<file path="src/rtl/smm_arbiter.sv">
`default_nettype none
// ============================================================================
// Module      : smm_arbiter
// Description : Two-requester front end for a shared, pipelined 2x2 Strassen
//               matrix-multiply core. Grants one operand pair per cycle
//               (round robin on ties), tracks each issue through a
//               LATENCY-deep tag pipeline and returns each result through a
//               per-requester one-entry buffer.
// Revision    : 1.0 - initial release
// ----------------------------------------------------------------------------
// Parameters
//   DATAWIDTH  width of a packed 2x2 operand / result bus
//   BLOCKSIZE  width of one matrix element
//   LATENCY    cycles from core_load to the matching core_c
// Ports
//   clk, rst                     clock, synchronous active-high reset
//   reqN_valid/ready/a/b         operand handshake for requester N (N=0,1)
//   core_load, core_a, core_b    issue strobe and operands to the core
//   core_c                       result from the core
//   rspN_valid/ready/data        result handshake for requester N
//   busy                         any issue in flight or any result buffered
// ============================================================================
module smm_arbiter #(
  parameter int DATAWIDTH = 128,
  parameter int BLOCKSIZE = 32,
  parameter int LATENCY   = 2
) (
  input  logic                 clk,
  input  logic                 rst,
  // requester 0
  input  logic                 req0_valid,
  output logic                 req0_ready,
  input  logic [DATAWIDTH-1:0] req0_a,
  input  logic [DATAWIDTH-1:0] req0_b,
  // requester 1
  input  logic                 req1_valid,
  output logic                 req1_ready,
  input  logic [DATAWIDTH-1:0] req1_a,
  input  logic [DATAWIDTH-1:0] req1_b,
  // shared core
  output logic                 core_load,
  output logic [DATAWIDTH-1:0] core_a,
  output logic [DATAWIDTH-1:0] core_b,
  input  logic [DATAWIDTH-1:0] core_c,
  // responses
  output logic                 rsp0_valid,
  input  logic                 rsp0_ready,
  output logic [DATAWIDTH-1:0] rsp0_data,
  output logic                 rsp1_valid,
  input  logic                 rsp1_ready,
  output logic [DATAWIDTH-1:0] rsp1_data,
  output logic                 busy
);

  localparam int c_ELEMS = DATAWIDTH / BLOCKSIZE;

  // --------------------------------------------------------------------------
  // State
  // --------------------------------------------------------------------------
  logic [1:0]           r_inflight;
  logic [1:0]           r_full;
  logic                 r_last;       // id of the most recent grant
  logic [LATENCY-1:0]   r_tag_vld;
  logic [LATENCY-1:0]   r_tag_id;
  logic [DATAWIDTH-1:0] r_rsp0_data;
  logic [DATAWIDTH-1:0] r_rsp1_data;

  // --------------------------------------------------------------------------
  // Combinational
  // --------------------------------------------------------------------------
  logic [1:0]           w_elig;
  logic                 w_gnt_vld;
  logic                 w_gnt_id;
  logic [1:0]           w_gnt;
  logic                 w_cap_vld;
  logic                 w_cap_id;
  logic [1:0]           w_cap;
  logic [1:0]           w_rsp_fire;
  logic [DATAWIDTH-1:0] w_sel_a;
  logic [DATAWIDTH-1:0] w_sel_b;

  // One outstanding operation per requester: a requester whose result has not
  // yet been handed back is held off, so its buffer is always free at capture.
  assign w_elig[0] = req0_valid & ~r_inflight[0] & ~r_full[0];
  assign w_elig[1] = req1_valid & ~r_inflight[1] & ~r_full[1];

  always_comb begin
    w_gnt_vld = 1'b0;
    w_gnt_id  = 1'b0;
    if (!rst) begin
      if (w_elig[0] && w_elig[1]) begin
        // tie: the requester that did not win last time goes now
        w_gnt_vld = 1'b1;
        w_gnt_id  = ~r_last;
      end else if (w_elig[0]) begin
        w_gnt_vld = 1'b1;
        w_gnt_id  = 1'b0;
      end else if (w_elig[1]) begin
        w_gnt_vld = 1'b1;
        w_gnt_id  = 1'b1;
      end
    end
  end

  assign w_gnt[0]   = w_gnt_vld & ~w_gnt_id;
  assign w_gnt[1]   = w_gnt_vld &  w_gnt_id;
  assign req0_ready = w_gnt[0];
  assign req1_ready = w_gnt[1];
  assign core_load  = w_gnt_vld;

  assign w_sel_a = w_gnt_id ? req1_a : req0_a;
  assign w_sel_b = w_gnt_id ? req1_b : req0_b;

  // Element-wise operand routing; the core sees zeros when nothing is issued.
  generate
    for (genvar e = 0; e < c_ELEMS; e++) begin : g_elem
      assign core_a[e*BLOCKSIZE +: BLOCKSIZE] =
        w_gnt_vld ? w_sel_a[e*BLOCKSIZE +: BLOCKSIZE] : '0;
      assign core_b[e*BLOCKSIZE +: BLOCKSIZE] =
        w_gnt_vld ? w_sel_b[e*BLOCKSIZE +: BLOCKSIZE] : '0;
    end
  endgenerate

  // The oldest tag lines up with the cycle in which core_c carries its result.
  assign w_cap_vld     = r_tag_vld[LATENCY-1];
  assign w_cap_id      = r_tag_id[LATENCY-1];
  assign w_cap[0]      = w_cap_vld & ~w_cap_id;
  assign w_cap[1]      = w_cap_vld &  w_cap_id;
  assign w_rsp_fire[0] = r_full[0] & rsp0_ready;
  assign w_rsp_fire[1] = r_full[1] & rsp1_ready;

  // --------------------------------------------------------------------------
  // Tag pipeline
  // --------------------------------------------------------------------------
  generate
    if (LATENCY == 1) begin : g_tag_single
      always_ff @(posedge clk) begin
        if (rst) begin
          r_tag_vld <= '0;
          r_tag_id  <= '0;
        end else begin
          r_tag_vld <= w_gnt_vld;
          r_tag_id  <= w_gnt_id;
        end
      end
    end else begin : g_tag_shift
      always_ff @(posedge clk) begin
        if (rst) begin
          r_tag_vld <= '0;
          r_tag_id  <= '0;
        end else begin
          r_tag_vld <= {r_tag_vld[LATENCY-2:0], w_gnt_vld};
          r_tag_id  <= {r_tag_id[LATENCY-2:0],  w_gnt_id};
        end
      end
    end
  endgenerate

  // --------------------------------------------------------------------------
  // Arbitration pointer, in-flight flags and result buffers
  // --------------------------------------------------------------------------
  always_ff @(posedge clk) begin
    if (rst) begin
      r_inflight  <= '0;
      r_full      <= '0;
      r_last      <= 1'b1;
      r_rsp0_data <= '0;
      r_rsp1_data <= '0;
    end else begin
      if (w_gnt_vld) begin
        r_last <= w_gnt_id;
      end
      for (int n = 0; n < 2; n++) begin
        r_inflight[n] <= (r_inflight[n] | w_gnt[n]) & ~w_cap[n];
        r_full[n]     <= (r_full[n] & ~w_rsp_fire[n]) | w_cap[n];
      end
      if (w_cap[0]) begin
        r_rsp0_data <= core_c;
      end
      if (w_cap[1]) begin
        r_rsp1_data <= core_c;
      end
    end
  end

  // --------------------------------------------------------------------------
  // Outputs (forced low while reset is held)
  // --------------------------------------------------------------------------
  assign rsp0_valid = r_full[0] & ~rst;
  assign rsp1_valid = r_full[1] & ~rst;
  assign rsp0_data  = r_rsp0_data;
  assign rsp1_data  = r_rsp1_data;
  assign busy       = ~rst & ((|r_tag_vld) | (|r_inflight) | (|r_full));

endmodule
`default_nettype wire

</file>
<file path="config.mk">
export PLATFORM = asap7
export DESIGN_NAME = smm_arbiter
export DESIGN_NICKNAME = d
export VERILOG_FILES = /design/src/rtl/smm_arbiter.sv
export SDC_FILE = /design/constraint.sdc
export NUM_CORES = 1
export LEC_CHECK = 0
export BUFFER_PORTS_ARGS = -buffer_cell BUFx2_ASAP7_75t_R
export CORE_AREA = 1.2 1.2 38.1 38.3
export CORNER = BC
export DETAILED_ROUTE_END_ITERATION = 8
export DIE_AREA = 0 0 39.3 39.5
export GPL_TIMING_DRIVEN = 0
export SYNTH_ARGS = -nofsm -noshare
export SYNTH_HDL_FRONTEND = slang
export SYNTH_SLANG_ARGS = --single-unit
</file>
<file path="constraint.sdc">
# times in ps, capacitances in fF
create_clock -name clk -period 350 [get_ports clk]
set_input_delay 35 -clock clk [delete_from_list [all_inputs] [get_ports clk]]
set_output_delay 35 -clock clk [all_outputs]
set_load 5 [all_outputs]
</file>
==> key figures, run 1 <==
Status
  • Outcome: finished, final reports clean

Cells and area
  • Reg area: 77.29 µm²
  • Finished Cell Area: 290.1 µm²
  • Antenna Cells: 0
  • Area of the multi-input gates: 66.47 µm²
  • Fraction of layout instances using a drive strength above 1: 61.22%
  • Layout area overhead: 72.41%
  • Post-Layout Cell Count: 3028
  • Post-Route Utilization: 21.45%
  • Nets: 3327
  • Final-layout fill cell count: 5795

Global route
  • Largest net degree at the start of global routing: 29
  • GRT Overall Usage: 10.22%
  • Global-route wire length before repair: 17480 µm
  • Remaining Overflow, GRT: 0
  • Vias in the first global route: 19740

Route
  • DR WL/cell: 4.650 µm
  • Detailed Routing Iterations Pass 1: 4
  • Drt total wl: 14080 µm
  • Initial DRC Count: 393
  • Drt drc: 0
  • Via density: 7.365
  • Antenna Nets Post-Route: 0
  • Routed via count: 22300

STA
  • Clock Skews: 9.408 ps
  • WHS: 4.193 ps
  • Final hold vios: 0
  • Final period utilization: 95.99%
  • RSZ-0062 raised after global routing: false
  • Worst setup margin: 14.05 ps
  • Fmax: 2977 MHz
  • Setup TNS: 0 ps
  • Slew margin rel.: 77.11%
  • Time the worst path needs with I/O delays and setup: 336.0 ps
  • Worst-Margin Slew: 73.25 ps
  • Final Max Slew Viols: 0
  • Final setup vio count: 0

CTS
  • Reg clk slew, reported paths: 16 ps
  • Insertion delay to the later sink of the worst-skew pair: 67 ps
  • H-tree depth: 1
  • CTS Sinks: 265
  • Longest Clk Path Bufs: 3
  • CTS tree: built
  • Root Buffer Master: BUFx8
  • Num CTS Buffers: 14

Setup path
  • Critical Path Start Type: register
  • Crit path DAT: 301 ps
  • CP Cell Sequence: NAND2x2 > OR3x2 > NOR2x2 > BUFx12f > BUFx6f > AO32x2 > BUFx2
  • Setup crit end kind: output port
  • CP top delay family: buffers and inverters
  • Critical Path Fanout Max: 10
  • Critical path type: register to output port
  • Worst path max stage delay: 51 ps
  • Crit path required time: 315 ps
  • Crit path max-delay cell type: DFFHQNx2
  • CP Buf/Inv Count: 3

Placement
  • Placed Cells: 2715
  • Dpl cell area: 262.9 µm²
  • Final HPWL DP: 12520 µm
  • Routability congestion estimate: 0.7479
  • IO buf count: 1162
  • Dpl ws: 47.02 ps

Die
  • I/O pin count: 1164
  • Core area: 0.001352 mm²
  • Site Rows: 136
  • Effective utilization at floorplan: 12.44%
  • DIE HEIGHT: 39.50 µm
  • Die Wd: 39.30 µm
  • Die area: 0.001552 mm²

Synth
  • Seq/Total Area, Yosys: 45.93%
  • Netlist cell types: 22
  • Synthesized Nets: 1858
  • Post-synthesis cell count: 1212
  • Cell Area, Synth: 168.2 µm²
  • YS warnings: 1
  • Synth Register Bits: 265
  • Syn avg cell area: 0.1388 µm²

Run
  • Max-capacitance violation count: 0

Power
  • Worst vdd ir: 7.019 mV
  • Total power: 3.061 mW
  • Power Dens Cells: 10550 mW/mm²
  • Static Leak: 171.0 nW

Min path
  • Worst min path class: input port to register
cells in the final DEF (no fill, tap or decap), types with 2 or more instances in the layout:
cell type,instances
BUFx12,3
AO32x1,240
OA21x2,4
BUFx4f,9
AO32x2,16
INVx3,2
BUFx8,3
AND2x2,2
BUFx16f,12
NOR2x1,6
AO22x1,256
AND3x1,3
INVx1,264
AO21x1,3
BUFx2,1550
BUFx12f,2
BUFx3,7
NAND2x1,4
BUFx6f,27
OR3x2,2
DFFHQNx1,264
tightest hold or removal path: stages:
cell and delay (ps):
BUFx2 10, BUFx2 16, AO22x1 17
cells in the mapped netlist:
cell type,number,area share [%]
INVx4,1,0.052
INVx1,264,6.9
AND2x2,2,0.10
BUFx4f,9,0.62
OR3x1,2,0.10
AND4x1,1,0.061
AND3x1,3,0.16
DFFHQNx1,265,46
AND4x2,1,0.069
BUFx6f,25,2.2
NAND2x1,5,0.26
NOR2x1,6,0.31
NOR2x2,1,0.087
BUFx12f,2,0.31
AO22x1,256,20
OA21x2,4,0.24
AO21x1,3,0.16
BUFx3,4,0.21
OR3x2,1,0.061
AO32x2,16,1.2
BUFx2,101,4.4
AO32x1,240,17
state kept, by name, indices dropped and copies added, names as in the netlist:
signal	count
rsp1_data	128
rsp0_data	128
r_last	1
r_tag_id	2
r_inflight	2
r_tag_vld	2
r_full	2
per-layer routing:
metal	wire, µm	GRT usage (%)
M2	3918	17.09
M3	5942	19.02
M5	1600	6.619
M4	2603	8.032
M7	0	0
M6	12	0.05971
worst paths after layout:
kind,start,end,slack [ps],depth (start not counted)
setup / recovery,r_full[0],core_b[2],14,7
setup reg to reg,r_tag_vld[1],rsp0_data[114],151,6
hold / removal,core_c[94],rsp1_data[94],4,3
hold reg to reg,r_tag_id[0],r_tag_id[1],35,1
final cells by class:
| class | count | area share, % |
|---|---|---|
| Sequential cell | 265 | 26.65 |
| Timing Repair Buffer | 1453 | 36.53 |
| Multi-Input combinational cell | 541 | 22.92 |
| Clock buffer | 19 | 1.789 |
| Buffer | 141 | 4.494 |
| Tap cell | 341 | 3.428 |
| Clock inverter | 3 | 0.1810 |
| Inverter | 265 | 4.011 |
cells by family (layout without fill, tap and decap cells):
| kind of cell | count (synthesis) | after routing | synth area share (%) |
|---|---|---|---|
| AO/OA/AOI/OAI | 519 | 519 | 38.25 |
| buffers and inverters | 406 | 1881 | 14.60 |
| flip-flops | 265 | 265 | 45.93 |
| AND/OR/NAND/NOR | 22 | 22 | 1.213 |
timing repair:
item,4_1_cts,5_1_grt
setup endpoints to repair,156,6
hold buffers,288,0
resized for setup,5,2
pin swaps,1,0
hold endpoints to repair,262,0
setup buffers,2,1
power breakdown:
group	switching, mW	internal, mW	leakage, nW
Clock	0.407	0.424	5.43
Combinational	0.583	0.436	122
Sequential	0.0127	1.20	43.6
(Power assumes the default switching activity.)
==> inputs of run 2 (changes only) <==
GPL_TIMING_DRIVEN = default   (was 0)
==> run 2 against run 1 <==
Die area unchanged. Worst setup slack better by 7.2 ps. Largest cell class unchanged. Register-to-register slack worse by 26 ps. Sequential power about the same. Count of clock-buffer cells in the layout down 1. Sequential cell count unchanged. Non-clock buffer count down 57. Routed wire length down 4.7%. First-iteration DRC count up 9.4%. Final area down 1.3%. Worst hold slack better by 2.5 ps. Core utilization down 0.27 points.
==> key figures, run 2 (synthesis gave the netlist of run 1 again) <==
CTS
  • H-tree depth: 1 (unchanged)
  • Root Buffer Master: BUFx8 (unchanged)
  • Longest Clk Path Bufs: 3 (unchanged)
  • Reg clk slew, reported paths: 17 ps (was 16 ps)
  • CTS Sinks: 265 (unchanged)
  • CTS tree: built (unchanged)
  • Insertion delay to the later sink of the worst-skew pair: 66 ps (was 67 ps)
  • Num CTS Buffers: 15 (was 14)

Global route
  • GRT Overall Usage: 9.597% (was 10.22%)
  • Vias in the first global route: 19090 (was 19740)
  • Global-route wire length before repair: 16640 µm (was 17480 µm)
  • Remaining Overflow, GRT: 0 (unchanged)
  • Largest net degree at the start of global routing: 76 (was 29)

Run
  • Max-capacitance violation count: 0 (unchanged)

Setup path
  • Critical Path Start Type: register (unchanged)
  • CP Buf/Inv Count: 3 (unchanged)
  • Crit path depth: 7 (unchanged)
  • Critical Path Fanout Max: 74 (was 10)
  • Crit path max-delay cell type: DFFHQNx1 (was DFFHQNx2)
  • RR Endpoint: rsp0_data[106] (was rsp0_data[114])
  • Worst Setup SP: r_full[0] (unchanged)
  • Critical path type: register to output port (unchanged)
  • FF-to-FF path depth: 5 (was 6)
  • R2r startpoint: r_tag_id[1] (was r_tag_vld[1])
  • R2R Setup Slk: 124 ps (was 151 ps)
  • Crit path required time: 315 ps (about the same)
  • CP top delay family: simple AND/OR/NAND/NOR gates (was buffers and inverters)
  • CP Cell Sequence: NAND2x2 > OR3x2 > NOR2x2 > BUFx3 > BUFx12f > AO32x1 > BUFx2 (was NAND2x2 > OR3x2 > NOR2x2 > BUFx12f > BUFx6f > AO32x2 > BUFx2)
  • Setup crit end kind: output port (unchanged)
  • Worst Setup EP: core_a[84] (was core_b[2])
  • Crit path DAT: 294 ps (was 301 ps)
  • Worst path max stage delay: 47 ps (was 51 ps)

STA
  • Time the worst path needs with I/O delays and setup: 328.7 ps (was 336.0 ps)
  • Worst-Margin Slew: 159.4 ps (was 73.25 ps)
  • Worst setup margin: 21.27 ps (was 14.05 ps)
  • Final period utilization: 93.92% (was 95.99%)
  • Clock Skews: 5.659 ps (was 9.408 ps)
  • Fmax: 3042 MHz (was 2977 MHz)
  • RSZ-0062 raised after global routing: false (unchanged)
  • Final setup vio count: 0 (unchanged)
  • Setup TNS: 0 ps (unchanged)
  • WHS: 6.647 ps (was 4.193 ps)
  • Final hold vios: 0 (unchanged)
  • Final Max Slew Viols: 0 (unchanged)
  • Slew margin rel.: 50.18% (was 77.11%)

Cells and area
  • Commonest cells after routing, fill and taps aside: 1502 x BUFx2, 264 x INVx1, 264 x DFFHQNx1, 256 x AO22x1, 240 x AO32x1 (was 1550 x BUFx2, 264 x INVx1, 264 x DFFHQNx1, 256 x AO22x1, 240 x AO32x1)
  • Commonest non-fill, non-tap cell in the layout: BUFx2 (unchanged)
  • Nets: 3273 (was 3327)
  • Antenna Cells: 0 (unchanged)
  • Fraction of layout instances using a drive strength above 1: 60.50% (was 61.22%)
  • Layout area overhead: 70.21% (was 72.41%)

Route
  • Drt drc: 0 (unchanged)
  • DR WL/cell: 4.512 µm (was 4.650 µm)
  • Via density: 7.228 (was 7.365)
  • Detailed Routing Iterations Pass 1: 6 (was 4)
  • Antenna Nets Post-Route: 0 (unchanged)
  • Drt total wl: 13420 µm (was 14080 µm)
  • Initial DRC Count: 430 (was 393)
  • Routed via count: 21500 (was 22300)
  • M3 WL post-DR: 5762 µm (was 5942 µm)
  • DRT M2 WL: 3888 µm (was 3918 µm)
  • M4 WL: 2411 µm (was 2603 µm)

Power
  • Sw Pwr: 0.9992 mW (was 1.003 mW)
  • Seq pwr share: 39.9% (was 39.6%)
  • Internal Power: 2.037 mW (was 2.058 mW)
  • Worst vdd ir: 6.683 mV (was 7.019 mV)
  • Clock Power Share: 28.1% (was 27.2%)
  • Logic pwr share: 32.0% (was 33.3%)
  • Power Dens Cells: 10600 mW/mm² (was 10550 mW/mm²)
  • Static Leak: 168.1 nW (was 171.0 nW)
  • Switching share of power: 32.91% (was 32.75%)

Die
  • DIE HEIGHT: 39.50 µm (unchanged)
  • Die area: 0.001552 mm² (unchanged)
  • Die Wd: 39.30 µm (unchanged)
  • I/O pin count: 1164 (unchanged)
  • Effective utilization at floorplan: 12.44% (unchanged)
  • Site Rows: 136 (unchanged)
  • Core area: 0.001352 mm² (unchanged)

Status
  • Outcome: finished, final reports clean (unchanged)

Placement
  • Final HPWL DP: 11290 µm (was 12520 µm)
  • Dpl ws: 68.54 ps (was 47.02 ps)
  • IO buf count: 1163 (was 1162)
  • Routability congestion estimate: 0.7237 (was 0.7479)

Min path
  • Worst min path class: input port to register (unchanged)
run 2: cell types whose count changed in the layout (fill, tap and decap cells not counted), moves of 3 or more:
cell / change
BUFx12: -3
BUFx4f: -7
BUFx6f: -18
BUFx3: +11
BUFx2: -48
run 2: worst min path at each step:
stage | from | to | cells after the start
after global routing | core_c[19] | rsp0_data[19] | 4
after global placement | r_tag_id[0] | r_tag_id[1] | 1
final | core_c[48] | rsp0_data[48] | 4
after CTS | core_c[84] | rsp1_data[84] | 4
after floorplan | r_tag_id[0] | r_tag_id[1] | 1
after detailed placement | r_tag_id[0] | r_tag_id[1] | 1
run 2: timing repair:
item | CTS | global route
hold buffers | 338 | 0
endpoints found under the hold margin | 262 | 0
setup endpoints to repair | 2 | 175
setup buffers | 0 | 3
resized for setup | 1 | 16
cloned | 0 | 5
pin swaps | 0 | 1
run 2: area by class of cell:
cell class / count / area (µm²)
clock buffer: 18 / 5.001
clock inverter: 5 / 1.516
fill: 5765 / 1066
inverter: 265 / 11.63
multi-input combinational: 543 / 66.73
sequential: 265 / 77.29
tap: 341 / 9.944
timing repair buffer: 1537 / 114.2
run 2: power by group through the flow:
stage               sequential [mW]  clock, mW  combinational [mW]
CTS                            1.21      0.869               0.950
floorplan                      1.25          0               0.497
finish                         1.21      0.854               0.970
detailed placement             1.25          0               0.861
global placement               1.25          0               0.861
global route                   1.21      0.896                1.00
run 2: metrics by stage:
| step | area, µm² | power, mW | utilization [%] | std cells |
|---|---|---|---|---|
| floorplan | 168.2 | 1.746 | - | 1212 |
| global placement | 253.4 | 2.111 | 18.74 | 2605 |
| detailed placement | 253.4 | 2.111 | 18.74 | 2605 |
| CTS | 284.6 | 3.031 | 21.04 | 2966 |
| global route | 286.4 | 3.107 | 21.18 | 2974 |
| finish | 286.4 | 3.036 | 21.18 | 2974 |
run 2: routing by layer:
layer / vias up / track usage, % / share of wire (%)
M1: 7364 / - / -
M2: 10990 / 16.39 / 29
M5: 14 / 5.522 / 10
M3: 2323 / 18.04 / 43
M6: 8 / 0.01592 / 0.022
M4: 797 / 7.648 / 18
M7: - / 0 / 0.0075
run 2: worst reg2reg max path: cells and delay by family (launching register included):
kind	cells	stage delay, ps
buf+inv	3	91
compound gates	2	88
flops	1	42
